===== src/rtl/bcd_value_pkg.sv =====
// Shared types and constants for the BCD-to-binary converter.
package bcd_value_pkg;

  typedef enum logic [1:0] {
    StIdle   = 2'd0,
    StShift  = 2'd1,
    StAdjust = 2'd2,
    StDone   = 2'd3
  } state_e;

  localparam int unsigned DefDigits    = 3;
  localparam int unsigned DefInWidth   = 4 * DefDigits;
  localparam int unsigned DigitLimit   = 9;
  localparam int unsigned AdjThreshold = 8;
  localparam int unsigned AdjAmount    = 3;

endpackage


===== src/rtl/bcd_value_nibble_adjust.sv =====
// One BCD digit correction step: digits that reached 8+ after a right shift lose 3.
module bcd_nibble_adjust
  import bcd_value_pkg::*;
(
  input  logic [3:0] nib_i,
  output logic [3:0] nib_o
);

  always_comb begin
    if (nib_i >= 4'(AdjThreshold)) begin
      nib_o = nib_i - 4'(AdjAmount);
    end else begin
      nib_o = nib_i;
    end
  end

endmodule


===== src/rtl/bcd_value.sv =====
// Sequential packed-BCD to binary converter (shift-right / subtract-3 double dabble).
module bcd_value
  import bcd_value_pkg::*;
#(
  parameter int unsigned DIGITS    = DefDigits,
  parameter int unsigned IN_WIDTH  = 4 * DIGITS,
  parameter int unsigned OUT_WIDTH = 10
) (
  input  logic                 clk,
  input  logic                 reset,
  input  logic [IN_WIDTH-1:0]  bcd_in,
  input  logic                 in_valid,
  output logic                 in_ready,
  output logic [OUT_WIDTH-1:0] value,
  output logic                 err,
  output logic                 out_valid,
  input  logic                 out_ready
);

  localparam int unsigned WorkW = 2 * IN_WIDTH;
  localparam int unsigned CntW  = $clog2(IN_WIDTH + 1);

  state_e               state_q, state_d;
  logic [WorkW-1:0]     work_q, work_d, work_shift, work_adj;
  logic [CntW-1:0]      cnt_q, cnt_d, cnt_inc;
  logic [OUT_WIDTH-1:0] value_q, value_d;
  logic                 err_q, err_d;
  logic                 out_valid_q, out_valid_d;
  logic [DIGITS-1:0]    digit_bad;
  logic [IN_WIDTH-1:0]  upper_adj;
  logic                 accept;

  for (genvar d = 0; d < DIGITS; d++) begin : g_digit
    bcd_nibble_adjust u_adj (
      .nib_i (work_q[IN_WIDTH + 4*d +: 4]),
      .nib_o (upper_adj[4*d +: 4])
    );
    assign digit_bad[d] = bcd_in[4*d +: 4] > 4'(DigitLimit);
  end

  assign work_shift = {1'b0, work_q[WorkW-1:1]};
  assign work_adj   = {upper_adj, work_q[IN_WIDTH-1:0]};
  assign cnt_inc    = cnt_q + 1'b1;

  // Gated by reset so no operand is offered while reset is held.
  assign in_ready = (state_q == StIdle) && reset;
  assign accept   = in_valid && in_ready;

  always_comb begin
    state_d     = state_q;
    work_d      = work_q;
    cnt_d       = cnt_q;
    value_d     = value_q;
    err_d       = err_q;
    out_valid_d = out_valid_q;
    case (state_q)
      StIdle: begin
        if (accept) begin
          cnt_d = '0;
          if (|digit_bad) begin
            state_d     = StDone;
            value_d     = '0;
            err_d       = 1'b1;
            out_valid_d = 1'b1;
          end else begin
            state_d = StShift;
            work_d  = {bcd_in, {IN_WIDTH{1'b0}}};
          end
        end
      end
      StShift: begin
        work_d = work_shift;
        cnt_d  = cnt_inc;
        if (cnt_inc < CntW'(IN_WIDTH)) begin
          state_d = StAdjust;
        end else begin
          // Last shift needs no correction; the binary result is now the low half.
          state_d     = StDone;
          value_d     = work_shift[OUT_WIDTH-1:0];
          err_d       = 1'b0;
          out_valid_d = 1'b1;
        end
      end
      StAdjust: begin
        work_d  = work_adj;
        state_d = StShift;
      end
      StDone: begin
        if (out_ready) begin
          state_d     = StIdle;
          out_valid_d = 1'b0;
        end
      end
      default: state_d = StIdle;
    endcase
  end

  always_ff @(posedge clk or negedge reset) begin
    if (!reset) begin
      state_q     <= StIdle;
      work_q      <= '0;
      cnt_q       <= '0;
      value_q     <= '0;
      err_q       <= 1'b0;
      out_valid_q <= 1'b0;
    end else begin
      state_q     <= state_d;
      work_q      <= work_d;
      cnt_q       <= cnt_d;
      value_q     <= value_d;
      err_q       <= err_d;
      out_valid_q <= out_valid_d;
    end
  end

  assign value     = value_q;
  assign err       = err_q;
  assign out_valid = out_valid_q;

endmodule


===== config.mk =====
export PLATFORM = ihp-sg13g2
export DESIGN_NAME = bcd_value
export DESIGN_NICKNAME = d
export VERILOG_FILES = /design/src/rtl/bcd_value_pkg.sv /design/src/rtl/bcd_value_nibble_adjust.sv /design/src/rtl/bcd_value.sv
export SDC_FILE = /design/constraint.sdc
export NUM_CORES = 1
export LEC_CHECK = 0
export BUFFER_PORTS_ARGS = -buffer_cell sg13g2_buf_4
export CAP_MARGIN = 0
export CELL_PAD_IN_SITES_DETAIL_PLACEMENT = 2
export CELL_PAD_IN_SITES_GLOBAL_PLACEMENT = 2
export CORE_UTILIZATION = 30
export CTS_BUF_LIST = sg13g2_buf_4
export CTS_CLUSTER_DIAMETER = 120
export DETAILED_ROUTE_END_ITERATION = 12
export PLACE_DENSITY = 0.8
export SYNTH_ARGS = -nofsm -noshare
export SYNTH_HDL_FRONTEND = slang
export SYNTH_SLANG_ARGS = --single-unit

===== constraint.sdc =====
create_clock -name clk -period 0.9 [get_ports clk]
set_input_delay 0.09 -clock clk [delete_from_list [all_inputs] [get_ports clk]]
set_output_delay 0.09 -clock clk [all_outputs]
set_load 0.02 [all_outputs]

# ---- Yosys cells after proc, flatten, opt, wreduce, memory -nomap -nowiden
# Index checks and enable logic that the tools add are counted.
dict set report classes {
  n_reduce_logical 15
  order_cmp 7
  bitwise_logic 1
  add_sub_neg 4
  muxes 24
  n_eq_ne 11
}
# op count
set ops {}
lappend ops {{case mux 24 bit (3 select lines)} 1}
lappend ops {{two-way mux 24 bit} 2}
lappend ops {{two-way mux 10 bit} 3}
lappend ops {{case mux 10 bit (2 select lines)} 1}
lappend ops {{AND reduction 4 bit} 5}
lappend ops {{two-way mux 4 bit} 4}
lappend ops {{>= comparator 4 bit, second input constant} 3}
lappend ops {{greater-than comparator 4 bit, second input constant} 3}
lappend ops {{subtractor 4 x 2 -> 4 bit, second input constant} 3}
lappend ops {{inequality test 2 x 1 -> 1 bit, second input constant} 4}
lappend ops {{inequality test 2 bit, second input constant} 4}
lappend ops {{case mux 2 bit (4 select lines)} 1}
lappend ops {{case mux 4 bit (2 select lines)} 1}
lappend ops {{two-way mux 1 bit} 6}
lappend ops {{two-way mux 2 bit} 3}
lappend ops {{nonzero test 3 bit} 2}
lappend ops {{AND reduction 5 bit} 1}
lappend ops {{adder 4 x 1 -> 4 bit, second input constant} 1}
lappend ops {{equality test 2 bit, second input constant} 2}
lappend ops {{less-than comparator 4 bit, second input constant} 1}
lappend ops {{AND reduction 2 bit} 2}
lappend ops {{case mux 1 bit (3 select lines)} 1}
lappend ops {{OR reduction 3 bit} 1}
lappend ops {{equality test 2 x 1 -> 1 bit, second input constant} 1}
lappend ops {{5 further kinds} 6}
dict set report totals {
  register_bits 42
}

# ---- Depth between registers and ports, before layout
# Gate-level depths: netlist of the first run.
dict set report logic_depth {
  word_depth 5
  depth_mapped 7
  ltp_nobuf 4
}

# ---- Modules after synthesis
# A second synthesis of the first run with hierarchy kept.
dict set report hier_totals {
  cells_unflattened 231
  hier_area_um2 4025.6
}
# module seq_area_each_um2 cells_each instances area_per_inst_um2
set by_module_without_submodules {}
lappend by_module_without_submodules {bcd_value 2008.5 207 1 3742.5}
lappend by_module_without_submodules {bcd_nibble_adjust 0.0 8 3 94.3}

# ---- Worst setup path after synthesis of the first run
# Ideal clock, no wire load.
dict set report synth_timing {
  path_kind {flip-flop to flip-flop}
  start {register cnt_q[1]}
  end {register value_q[1], in the netlist value[1]}
  path_stages_with_launch 6
  n_path_buf 1
  arrival_time_ps 835
  path_slack_ps -52
  setup_ps 117
  path_cell_list {dfrbpq_1 and2_1 mux2_1 a22oi_1 buf_2 a21o_1}
}
dict set report synth_via {
  elab_chain_len 4
}
# item line_no
set synth_rtl {}
lappend synth_rtl {{from (decl)} bcd_value.sv:25} ;# logic [CntW-1:0] cnt_q, cnt_d, cnt_inc;
lappend synth_rtl {{from (signal assigned)} bcd_value.sv:109} ;# cnt_q <= cnt_d;
lappend synth_rtl {{adder 4 x 1 -> 4 bit} bcd_value.sv:43} ;# assign cnt_inc = cnt_q + 1'b1;
lappend synth_rtl {{less-than comparator 4 bit} bcd_value.sv:74} ;# if (cnt_inc < CntW'(IN_WIDTH)) begin
lappend synth_rtl {{inequality test 2 bit (no line)} --}
lappend synth_rtl {{AND reduction 4 bit (no line)} --}
lappend synth_rtl {{to (signal assigned)} bcd_value.sv:110} ;# value_q <= value_d;
lappend synth_rtl {{to (decl)} bcd_value.sv:26} ;# logic [OUT_WIDTH-1:0] value_q, value_d;
# Every way passes these cells.
# A chain may end at the register's enable or synchronous reset.

# ---- Final worst setup path of the first run
dict set report layout_timing {
  start {register state_q[0]}
  end {register work_q[18]}
}
dict set report layout_via {
  elab_chain_len 5
  word_cells_on_any_way 11
  cone_classes {5 x eq/ne; 1 x mux; 5 x reduce/logical}
}
# item line_no
set layout_rtl {}
lappend layout_rtl {{from (decl)} bcd_value.sv:23} ;# state_e state_q, state_d;
lappend layout_rtl {{from (signal assigned)} bcd_value.sv:100} ;# state_q <= StIdle;
lappend layout_rtl {{from (signal assigned)} bcd_value.sv:107} ;# state_q <= state_d;
lappend layout_rtl {{zero test 2 bit} {bcd_value.sv:46, bcd_value.sv:56}}
lappend layout_rtl {{logical AND 1 bit} bcd_value.sv:46} ;# assign in_ready = (state_q == StIdle) && reset;
lappend layout_rtl {{logical AND 1 bit} bcd_value.sv:47} ;# assign accept = in_valid && in_ready;
lappend layout_rtl {{inequality test 2 bit (no line)} --}
lappend layout_rtl {{AND reduction 4 bit (no line)} --}
lappend layout_rtl {{to (signal assigned)} bcd_value.sv:108} ;# work_q <= work_d;
lappend layout_rtl {{to (decl)} bcd_value.sv:24} ;# logic [WorkW-1:0] work_q, work_d, work_shift, work_adj;
# Several ways; a longest one is shown, not always the timed one.

==> impl_metrics.tcl, run 1 <==
set metrics [dict create \
    globalRouteOverflowTotal 0 \
    place_inst 352 \
    dpl.hpwl_um 7980 \
    mappedNetlistArea_um2 4180 \
    vdd.ir_drop.worst_uv 16800 \
    r2r_cells 6 \
    maximum_number_of_pins_on_one_net_before_global_route_repair 9 \
    synthToLayoutAreaGrowth_pct 42.6 \
    slew_viol_final 0 \
    post_drt_wl_per_cell_um 33.5 \
    global_route.usage.total_pct 6.81 \
    drc 0 \
    cpMaxStageDelayCell "dfrbpq_2" \
    worst_path_top_cell_family_by_delay "compound AO/OA/AOI/OAI gates" \
    max_freq_ghz 0.886 \
    total_number_of_cells_along_the_worst_setup_path 6 \
    worstPathMaxFanout 6 \
    synth_flop_cell "dfrbpq_1" \
    tritoncts.num_buffers 9 \
    synth_top_area_share_pct 48.1 \
    cts.path.max_buffers 2 \
    design.portCount 29 \
    floorplan.rows 30 \
    cts_tree "done" \
    initial_antenna_violation_count 0 \
    outcome "complete, but fails checks" \
    timing.critical_path.required_ns 1.00 \
    power_density_nw_per_um2 1800 \
    gpl.final_weighted_congestion 0.453 \
    synth.lib_cells_used.distinct 25 \
    synth.yosys.seq_area_share_pct 48.1 \
    power.static_leakage_nw 504 \
    timing.hold.worst.class "primary input to flip-flop" \
    final_cell_mix "52 x buf_1, 41 x buf_4, 37 x dfrbpq_1" \
    nets 396 \
    tightest_slew_ns 0.261 \
    syn-num-nets 277 \
    fp.dieH_um 153 \
    timing.clock.skew_ns 0.0115 \
    placement.io_buffers 28 \
    worstSetupEndpointType "flip-flop" \
    regToRegEndpoint "work_q[18]" \
    initial_core_util_pct 31.3 \
    crit_chain "buf_8 -> buf_16 -> nand2b_1 -> nor2b_2 -> a221oi_1 -> o21ai_1" \
    synthesis.yosys.warnings 1 \
    core_area_um2 13300 \
    postRouteWirelength_um 12900 \
    htreeDepth 3 \
    postSynthCellCount 261 \
    rrSetupSlack_ns -0.23 \
    slew_headroom_pct 89.6 \
    die_x_um 153 \
    first_global_vias 2496 \
    worst_path_largest_cell_delay_ns 0.24 \
    netlist_top_cells_area "dfrbpq_1 48%, o21ai_1 7.8%, mux2_1 7.4%" \
    synth_seq_cells 41 \
    clock_sinks 41 \
    crit-reg2reg-launch "state_q[0]" \
    start_kind "flip-flop" \
    post_synth.cell_area_avg_um2 16.0 \
    synth_largest_area_cell "dfrbpq_1" \
    setup.worst_path.end "work_q[18]" \
    die_area_um2 23400 \
    final_critical_path_setup_slack_ns -0.228 \
    final.period_utilization_pct 125 \
    clk_root_buffer_cell "buf_4" \
    detail-route-antenna-nets 0 \
    finalCriticalPeriod_ns 1.13 \
    via_count 2393 \
    violations "negative setup slack" \
    dp_worst_setup_slack_ns -0.232 \
    share_of_final_layout_standard_cells_stronger_than_drive_strength_1_pct 28.3 \
    setup_viol 37 \
    worstPathBufferInverterCount 2 \
    layout.cells.non_filler 385 \
    vias_per_cell 6.22 \
    drt_iter0_markers 185 \
    clkSlewWorstSetupHoldPaths_ns 0.05 \
    hold_vio_cnt_final 0 \
    antenna_cells 0 \
    layout.cells.most_common "buf_1" \
    finalCoreUtilization_pct 44.7 \
    number_of_max_fanout_violations_in_the_final_report 0 \
    fin_hold_ws_ns 0.0878 \
    drt_pass1_iterations 4 \
    crit_arrival_ns 1.23 \
    crit_path_class "flip-flop to flip-flop" \
    grt_first_pass_wirelength_um 17700 \
    maxCapViolations 0 \
    crit_start "state_q[0]" \
    taps 0 \
    setup_repair_after_global_routing_missed_its_margin "yes" \
    clk-insertion-delay-late_ns 0.25 \
]
[cells by family after synthesis]
logic type / synth area share, %
buffers and inverters: 5.43
flip-flops: 48.1
XOR/XNOR: 1.04
AND/OR/NAND/NOR: 18.4
AO/OA/AOI/OAI: 19.7
multiplexers: 7.38
[state kept, by name (all words and copies together) (netlist names)]
name / count
cnt_q: 4
err: 1
out_valid: 1
state_q: 2
value: 10
work_q: 23
[synthesized netlist by cell type, types with 7 or more instances]
master and number:
o21ai_1 36, nand2b_1 8, a21o_1 15, mux2_1 17, a22oi_1 7, inv_1 17, nand2_1 23, and2_1 13
nor2_1 17, dfrbpq_1 41, and3_1 10, a21oi_1 19, buf_1 9
[worst reg2reg max path, stage delays in order (launching register included)]
cell and delay (ns):
dfrbpq_2 0.24, buf_8 0.11, buf_16 0.08, nand2b_1 0.12, nor2b_2 0.12, a221oi_1 0.19
o21ai_1 0.13
[report_power, final]
part           internal [mW]  switching (mW)  total [mW]
sequential              3.67           0.503        4.17
combinational           3.07            2.60        5.66
clock                  0.392           0.503       0.895
[how the worst min path moves through the flow]
stage	from	end	slack, ns	cells after the start
detailed placement	work_q[11]	work_q[10]	0.28	2
finish	out_ready	state_q[1]	0.09	3
global route	out_ready	state_q[1]	0.06	3
global placement	work_q[11]	work_q[10]	0.27	2
CTS	out_ready	state_q[1]	0.07	3
floorplan	reset	cnt_q[2]	0.19	0
[final cells by class]
class | count | area [µm²]
fill | 862 | 7380
multi-input combinational | 188 | 2030
sequential | 41 | 2020
timing repair buffer | 123 | 1630
clock buffer | 9 | 131
inverter | 17 | 107
clock inverter | 7 | 38.1
[per-stage QoR]
step / TNS (ns) / cell area (µm²) / total power, mW
final: -3.23 / 5960 / 10.7
after global routing: -5.32 / 5960 / 11.3
after CTS: -2.14 / 5560 / 9.49
after detailed placement: -5.61 / 5140 / 8.12
after global placement: -4.35 / 5140 / 7.89
after floorplan: -0.441 / 4200 / 6.40
[per-layer routing]
| metal | vias up | routed length, µm | share of wire, % | global-route usage [%] |
|---|---|---|---|---|
| Metal5 | - | 0 | 0 | 0 |
| Metal4 | 0 | 170 | 1.3 | 0 |
| Metal3 | 30 | 4720 | 37 | 8.94 |
| Metal2 | 1188 | 8010 | 62 | 19.6 |
| Metal1 | 1175 | - | - | - |
[repair_timing]
action	4_1_cts	5_1_grt
setup buffers	15	11
resized for setup	30	55
pin swaps	16	28
hold buffers	0	0
gates cloned	0	0
endpoints found under the setup margin	36	41
endpoints found under the hold margin	0	0
No activity file was read; power rests on OpenSTA's default activity.
==> run 2, diff against run 1 <==
- BUFFER_PORTS_ARGS: -buffer_cell sg13g2_buf_4 -> -buffer_cell sg13g2_buf_2
==> run 2 against run 1 <==
The flow still finishes with violations (negative setup slack). Design area decreased by 2.1%. Non-clock buffer count increased by 5. Routed wire length increased by 3.6%. Utilization decreased by 0.95 points. Flip-flop and latch count unchanged. Cell count increased by 1.3%. Worst setup slack improved by 0.050 ns. Sequential power about the same. Clock skew decreased by 0.0033 ns. Via count increased by 5.1%. Die area unchanged. Critical endpoint is now value[6]. Largest cell class unchanged. Largest power group unchanged.
==> impl_metrics.tcl, run 2 (synthesis results as in run 1) <==
set metrics [dict create \
    fraction_of_power_consumed_by_combinational_cells_pct 52.8 \
    sequentialPowerShare_pct 39.2 \
    dp_worst_setup_slack_ns -0.200 \
    vdd.ir_drop.worst_uv 35800 \
    layout.cells.non_filler 390 \
    worstSetupEndpointType "flip-flop" \
    crit_path_class "flip-flop to flip-flop" \
    fillCellCount 881 \
    placedInstanceArea_um2 5030 \
    worstPathMaxFanout 8 \
    htreeDepth 3 \
    post_drt_wl_per_cell_um 34.3 \
    detail-route-antenna-nets 0 \
    taps 0 \
    clkSlewWorstSetupHoldPaths_ns 0.05 \
    final_cell_mix "53 x buf_1, 47 x buf_2, 37 x dfrbpq_1" \
    sw_pwr_mw 3.61 \
    max_ffs_per_register 23 \
    finalCoreUtilization_pct 43.7 \
    number_of_max_fanout_violations_in_the_final_report 0 \
    drc 0 \
    top_register "work_q" \
    slew_viol_final 0 \
    setup_viol 39 \
    via_count 2516 \
    violations "negative setup slack" \
    drt_pass1_iterations 4 \
    power.static_leakage_nw 504 \
    wl_metal4_um 680 \
    top_layer_used "Metal4" \
    power_switching_share_pct 34.1 \
    final_critical_path_setup_slack_ns -0.178 \
    setup-tns-final_ns -4.45 \
    power.internal_mw 6.99 \
    die_x_um 153 \
    clk_root_buffer_cell "buf_4" \
    timing.critical_path.required_ns 1.01 \
    max_freq_ghz 0.927 \
    layout.area.seq_um2 2020 \
    fp.dieH_um 153 \
    outcome "complete, but fails checks" \
    synthToLayoutAreaGrowth_pct 39.5 \
    hold_vio_cnt_final 0 \
    tightest_slew_ns 0.239 \
    crit_start "cnt_q[1]" \
    place_inst 354 \
    vias_per_cell 6.45 \
    fin_area_um2 5830 \
    layout.cells.most_common "buf_1" \
    route.layer.metal2.wl_um 7870 \
    clock_sinks 41 \
    power_density_nw_per_um2 1820 \
    drt_iter0_markers 130 \
    pwr-share-clk_pct 8.1 \
    postRouteWirelength_um 13400 \
    nets 401 \
    worst_path_largest_cell_delay_ns 0.22 \
    cpMaxStageDelayCell "mux2_2" \
    floorplan.rows 30 \
    grt_first_pass_wirelength_um 18700 \
    finalCriticalPeriod_ns 1.08 \
    cts.path.max_buffers 2 \
    tritoncts.num_buffers 9 \
    dpl.hpwl_um 8180 \
    maxCapViolations 0 \
    timing.clock.skew_ns 0.00825 \
    multi_input_comb_area_um2 2030 \
    globalRouteOverflowTotal 0 \
    final.period_utilization_pct 120 \
    cts_tree "done" \
    design.portCount 29 \
    setup_repair_after_global_routing_missed_its_margin "yes" \
    maximum_number_of_pins_on_one_net_before_global_route_repair 9 \
    timing.hold.worst.class "primary input to flip-flop" \
    placement.io_buffers 28 \
    antenna_cells 0 \
    first_global_vias 2643 \
    die_area_um2 23400 \
    metal3_wirelength_um 4830 \
    initial_core_util_pct 31.3 \
    initial_antenna_violation_count 0 \
    start_kind "flip-flop" \
    slew_headroom_pct 90.5 \
    crit_arrival_ns 1.18 \
    global_route.usage.total_pct 7.01 \
    share_of_final_layout_standard_cells_stronger_than_drive_strength_1_pct 28.7 \
    crit_chain "and2_1 -> mux2_2 -> a22oi_1 -> buf_4 -> a21o_1" \
    clk-insertion-delay-late_ns 0.23 \
    crit-reg2reg-launch "cnt_q[1]" \
    holdCritStartpoint "out_ready" \
    core_area_um2 13300 \
    gpl.final_weighted_congestion 0.453 \
]
-- run 2: path summary, 6_finish.rpt --
path | end | slack [ns] | cells past startpoint
max in group asynchronous | value[5] | 0.14 | 4
max reg2reg | value[6] | -0.18 | 5
min in group asynchronous | work_q[21] | 0.21 | 2
min | state_q[1] | 0.1 | 3
min reg2reg | work_q[8] | 0.31 | 2
max | value[6] | -0.18 | 5
-- run 2: timing repair --
| action | CTS | global route |
|---|---|---|
| resized for setup | 30 | 45 |
| hold buffers | 0 | 0 |
| pin swaps | 18 | 18 |
| setup endpoints to repair | 40 | 41 |
| setup buffers | 13 | 13 |
-- run 2: critical path, delay by kind of cell, from the launching register on --
kind                   cells  cell delay (ns)
buffers and inverters      1             0.17
multiplexers               1             0.22
AND/OR/NAND/NOR            1             0.11
flip-flops                 1             0.19
AO/OA/AOI/OAI              2             0.27
-- run 2: cell type report --
cell class,count,area share [%]
timing repair buffer,128,25.7
clock inverter,7,0.654
inverter,17,1.90
sequential,41,34.6
clock buffer,9,2.24
multi-input combinational,188,34.9
-- run 2: stage by stage --
stage	hold slack, ns	power [mW]
3_5_place_dp	0.285	8.10
6_report	0.0987	10.6
2_1_floorplan	0.187	6.40
5_1_grt	0.0923	11.2
3_3_place_gp	0.276	7.85
4_1_cts	0.0603	9.44
-- run 2: power by group through the flow --
stage          combinational [mW]  sequential [mW]  clock [mW]
3_3_place_gp                 3.76             4.10           0
2_1_floorplan                2.29             4.11           0
3_5_place_dp                 3.96             4.14           0
6_report                     5.60             4.15       0.856
5_1_grt                      6.01             4.23       0.931
4_1_cts                      4.47             4.13       0.843
-- run 2: per-layer routing --
layer | up-vias | global-route usage (%)
Metal5 | - | 0
Metal4 | 0 | 0.175
Metal3 | 95 | 9.26
Metal2 | 1229 | 20.0
Metal1 | 1192 | -
==> run 3, diff against run 2 <==
- PLACE_DENSITY: 0.8 -> 0.79
- SYNTH_HIERARCHICAL: unset -> 1
==> run 3 against run 2 <==
The flow still finishes with violations (negative setup slack). Routed wire length fell by 24%. Utilization down 1.8 points. Synthesized area decreased by 3.6%. Total power is 12% lower. Global-route usage down 0.99 points. Critical endpoint is now work_q[14]. Hold slack improved by 0.044 ns. First-iteration DRC count is 31% lower. Count of clock-buffer cells in the layout unchanged. Clock power shrank 2%. Largest cell class is now registers. Register-to-register slack better by 0.07 ns. Highest routed layer unchanged. Fmax up 6.7%. Design area is 6.0% lower.
==> impl_metrics.tcl, run 3 <==
set metrics [dict create \
    global_route.usage.total_pct 6.02 \
    violations "negative setup slack" \
    fp.dieH_um 151 \
    cts.path.max_buffers 2 \
    setup_viol 37 \
    number_of_max_fanout_violations_in_the_final_report 0 \
    synthesis.yosys.warnings 6 \
    synth.yosys.seq_area_share_pct 49.9 \
    mappedNetlistArea_um2 4030 \
    hold_vio_cnt_final 0 \
    max_ffs_per_register 23 \
    timing.hold.worst.class "primary input to flip-flop" \
    cts_tree "done" \
    core_area_um2 13100 \
    vdd.ir_drop.worst_uv 17100 \
    final_critical_path_setup_slack_ns -0.111 \
    synth_largest_area_cell "dfrbpq_1" \
    first_global_vias 2272 \
    layout.cells.non_filler 342 \
    clk-insertion-delay-late_ns 0.24 \
    timing.critical_path.required_ns 1.02 \
    postSynthCellCount 231 \
    initial_core_util_pct 30.8 \
    globalRouteOverflowTotal 0 \
    placedInstanceArea_um2 4850 \
    detail-route-antenna-nets 0 \
    synth.lib_cells_used.distinct 23 \
    worstPathMaxFanout 8 \
    crit_chain "buf_8 -> buf_16 -> nor2b_2 -> buf_8 -> buf_16 -> a22oi_1 -> a21oi_1 -> a21o_1" \
    fin_area_um2 5480 \
    final_cell_mix "48 x buf_1, 38 x buf_2, 35 x dfrbpq_1" \
    max_freq_ghz 0.989 \
    clk_root_buffer_cell "buf_4" \
    outcome "complete, but fails checks" \
    synth_flop_cell "dfrbpq_1" \
    holdPathEnd "state_q[1]" \
    initial_antenna_violation_count 0 \
    netlist_top_cells_area "dfrbpq_1 50%, mux2_1 7.7%, a21o_1 7.3%" \
    synthToLayoutAreaGrowth_pct 36.1 \
    clock_sinks 41 \
    worst_path_largest_cell_delay_ns 0.21 \
    nets 353 \
    start_kind "flip-flop" \
    syn-num-nets 247 \
    share_of_final_layout_standard_cells_stronger_than_drive_strength_1_pct 28.7 \
    power.static_leakage_nw 507 \
    maxCapViolations 0 \
    clkSlewWorstSetupHoldPaths_ns 0.05 \
    finalCriticalPeriod_ns 1.01 \
    via_count 2065 \
    post_synth.cell_area_avg_um2 17.4 \
    crit_arrival_ns 1.13 \
    worst_path_top_cell_family_by_delay "buffers and inverters" \
    timing.clock.skew_ns 0.00860 \
    postRouteWirelength_um 10200 \
    synthMostInstantiatedCell "dfrbpq_1" \
    rrSetupSlack_ns -0.11 \
    hold_depth 3 \
    tritoncts.num_buffers 9 \
    grt_first_pass_wirelength_um 15200 \
    antenna_cells 0 \
    dp_worst_setup_slack_ns -0.213 \
    drt_iter0_markers 90 \
    vias_per_cell 6.04 \
    worstSetupEndpointType "flip-flop" \
    drt_pass1_iterations 4 \
    synth_seq_cells 41 \
    floorplan.rows 30 \
    total_number_of_cells_along_the_worst_setup_path 8 \
    most_used_standard_cells_in_the_synthesized_netlist "41 x dfrbpq_1, 27 x o21ai_1, 23 x a21o_1" \
    cpMaxStageDelayCell "dfrbpq_2" \
    power_density_nw_per_um2 1710 \
    synth_top_area_share_pct 49.9 \
    drc 0 \
    worstPathBufferInverterCount 4 \
    htreeDepth 3 \
    taps 0 \
    layout.cells.most_common "buf_1" \
    maximum_number_of_pins_on_one_net_before_global_route_repair 9 \
    crit-reg2reg-launch "state_q[1]" \
    design.portCount 29 \
    setup_repair_after_global_routing_missed_its_margin "yes" \
    final.period_utilization_pct 112 \
    dpl.hpwl_um 6950 \
    placement.io_buffers 28 \
    top_register "work_q" \
    holdCritStartpoint "out_ready" \
    gpl.final_weighted_congestion 0.491 \
    slew_viol_final 0 \
    crit_path_class "flip-flop to flip-flop" \
    die_x_um 151 \
    place_inst 316 \
    tightest_slew_ns 0.251 \
    slew_headroom_pct 90.0 \
    finalCoreUtilization_pct 41.9 \
    r2r_cells 8 \
    post_drt_wl_per_cell_um 29.7 \
    die_area_um2 22800 \
    regToRegEndpoint "work_q[14]" \
]
## run 3: cell count changes in the layout (fill, tap and decap cells not counted), sizes merged, moves of 9 or more
| cell | previous run | this run |
|---|---|---|
| buf | 137 | 120 |
| and3 | 10 | 1 |
| nor2 | 17 | 5 |
| o21ai | 36 | 27 |
| nand2 | 23 | 13 |
## run 3: repair_timing
| item | in CTS | in global routing |
|---|---|---|
| hold endpoints to repair | 0 | 0 |
| setup buffers | 8 | 4 |
| endpoints found under the setup margin | 35 | 47 |
| pin swaps | 3 | 15 |
| resized for setup | 28 | 31 |
| hold buffers | 0 | 0 |
## run 3: worst min-delay path, cell delays in order
cell,delay [ns]
buf_2,0.06
nand2_1,0.06
a21o_1,0.11
## run 3: worst max-delay path by stage
stage,start,end,slack [ns]
after floorplan,cnt_q[0],value[0],0.0006
after global placement,bcd_in[2],work_q[6],-0.19
after detailed placement,bcd_in[2],work_q[12],-0.21
after CTS,state_q[1],in_ready,-0.12
after global routing,state_q[1],work_q[14],-0.16
final,state_q[1],work_q[14],-0.11
## run 3: metrics by stage
| step | power (mW) | TNS [ns] | hold slack (ns) |
|---|---|---|---|
| after floorplan | 5.97 | 0 | 0.187 |
| after global placement | 7.30 | -7.25 | 0.288 |
| after detailed placement | 7.48 | -8.73 | 0.301 |
| after CTS | 8.75 | -2.20 | 0.117 |
| after global routing | 9.95 | -4.14 | 0.113 |
| final | 9.38 | -2.05 | 0.142 |
## run 3: power breakdown
group / internal (mW) / switching [mW]
Sequential: 3.52 / 0.410
Clock: 0.391 / 0.452
Combinational: 2.59 / 2.02
## run 3: cell type report
| type | count | area, µm² |
|---|---|---|
| repair buffers | 111 | 1360 |
| clock inverters | 7 | 38.1 |
| fillers | 864 | 7590 |
| clock buffers | 9 | 131 |
| flip-flops and latches | 41 | 2020 |
| multi-input cells | 165 | 1850 |
| inverters | 9 | 76.2 |
## run 3: cells by family (layout without fill, tap and decap cells)
group           Yosys count  after routing  synth area share [%]
xor+xnor                 10             10                  3.61
simple gates             55             55                  11.7
buf+inv                  25            136                  5.27
compound gates           83             83                  21.8
flops                    41             41                  49.9
mux                      17             17                  7.66
## run 3: metal layers
layer   up-vias  track usage (%)  part of all wire [%]  routed length (µm)
Metal1     1065                -                     -                   -
Metal2      981             16.3                    60                6100
Metal3       19             8.62                    39                3960
Metal4        0                0                   1.1                 112
Metal5        -                0                     0                   0
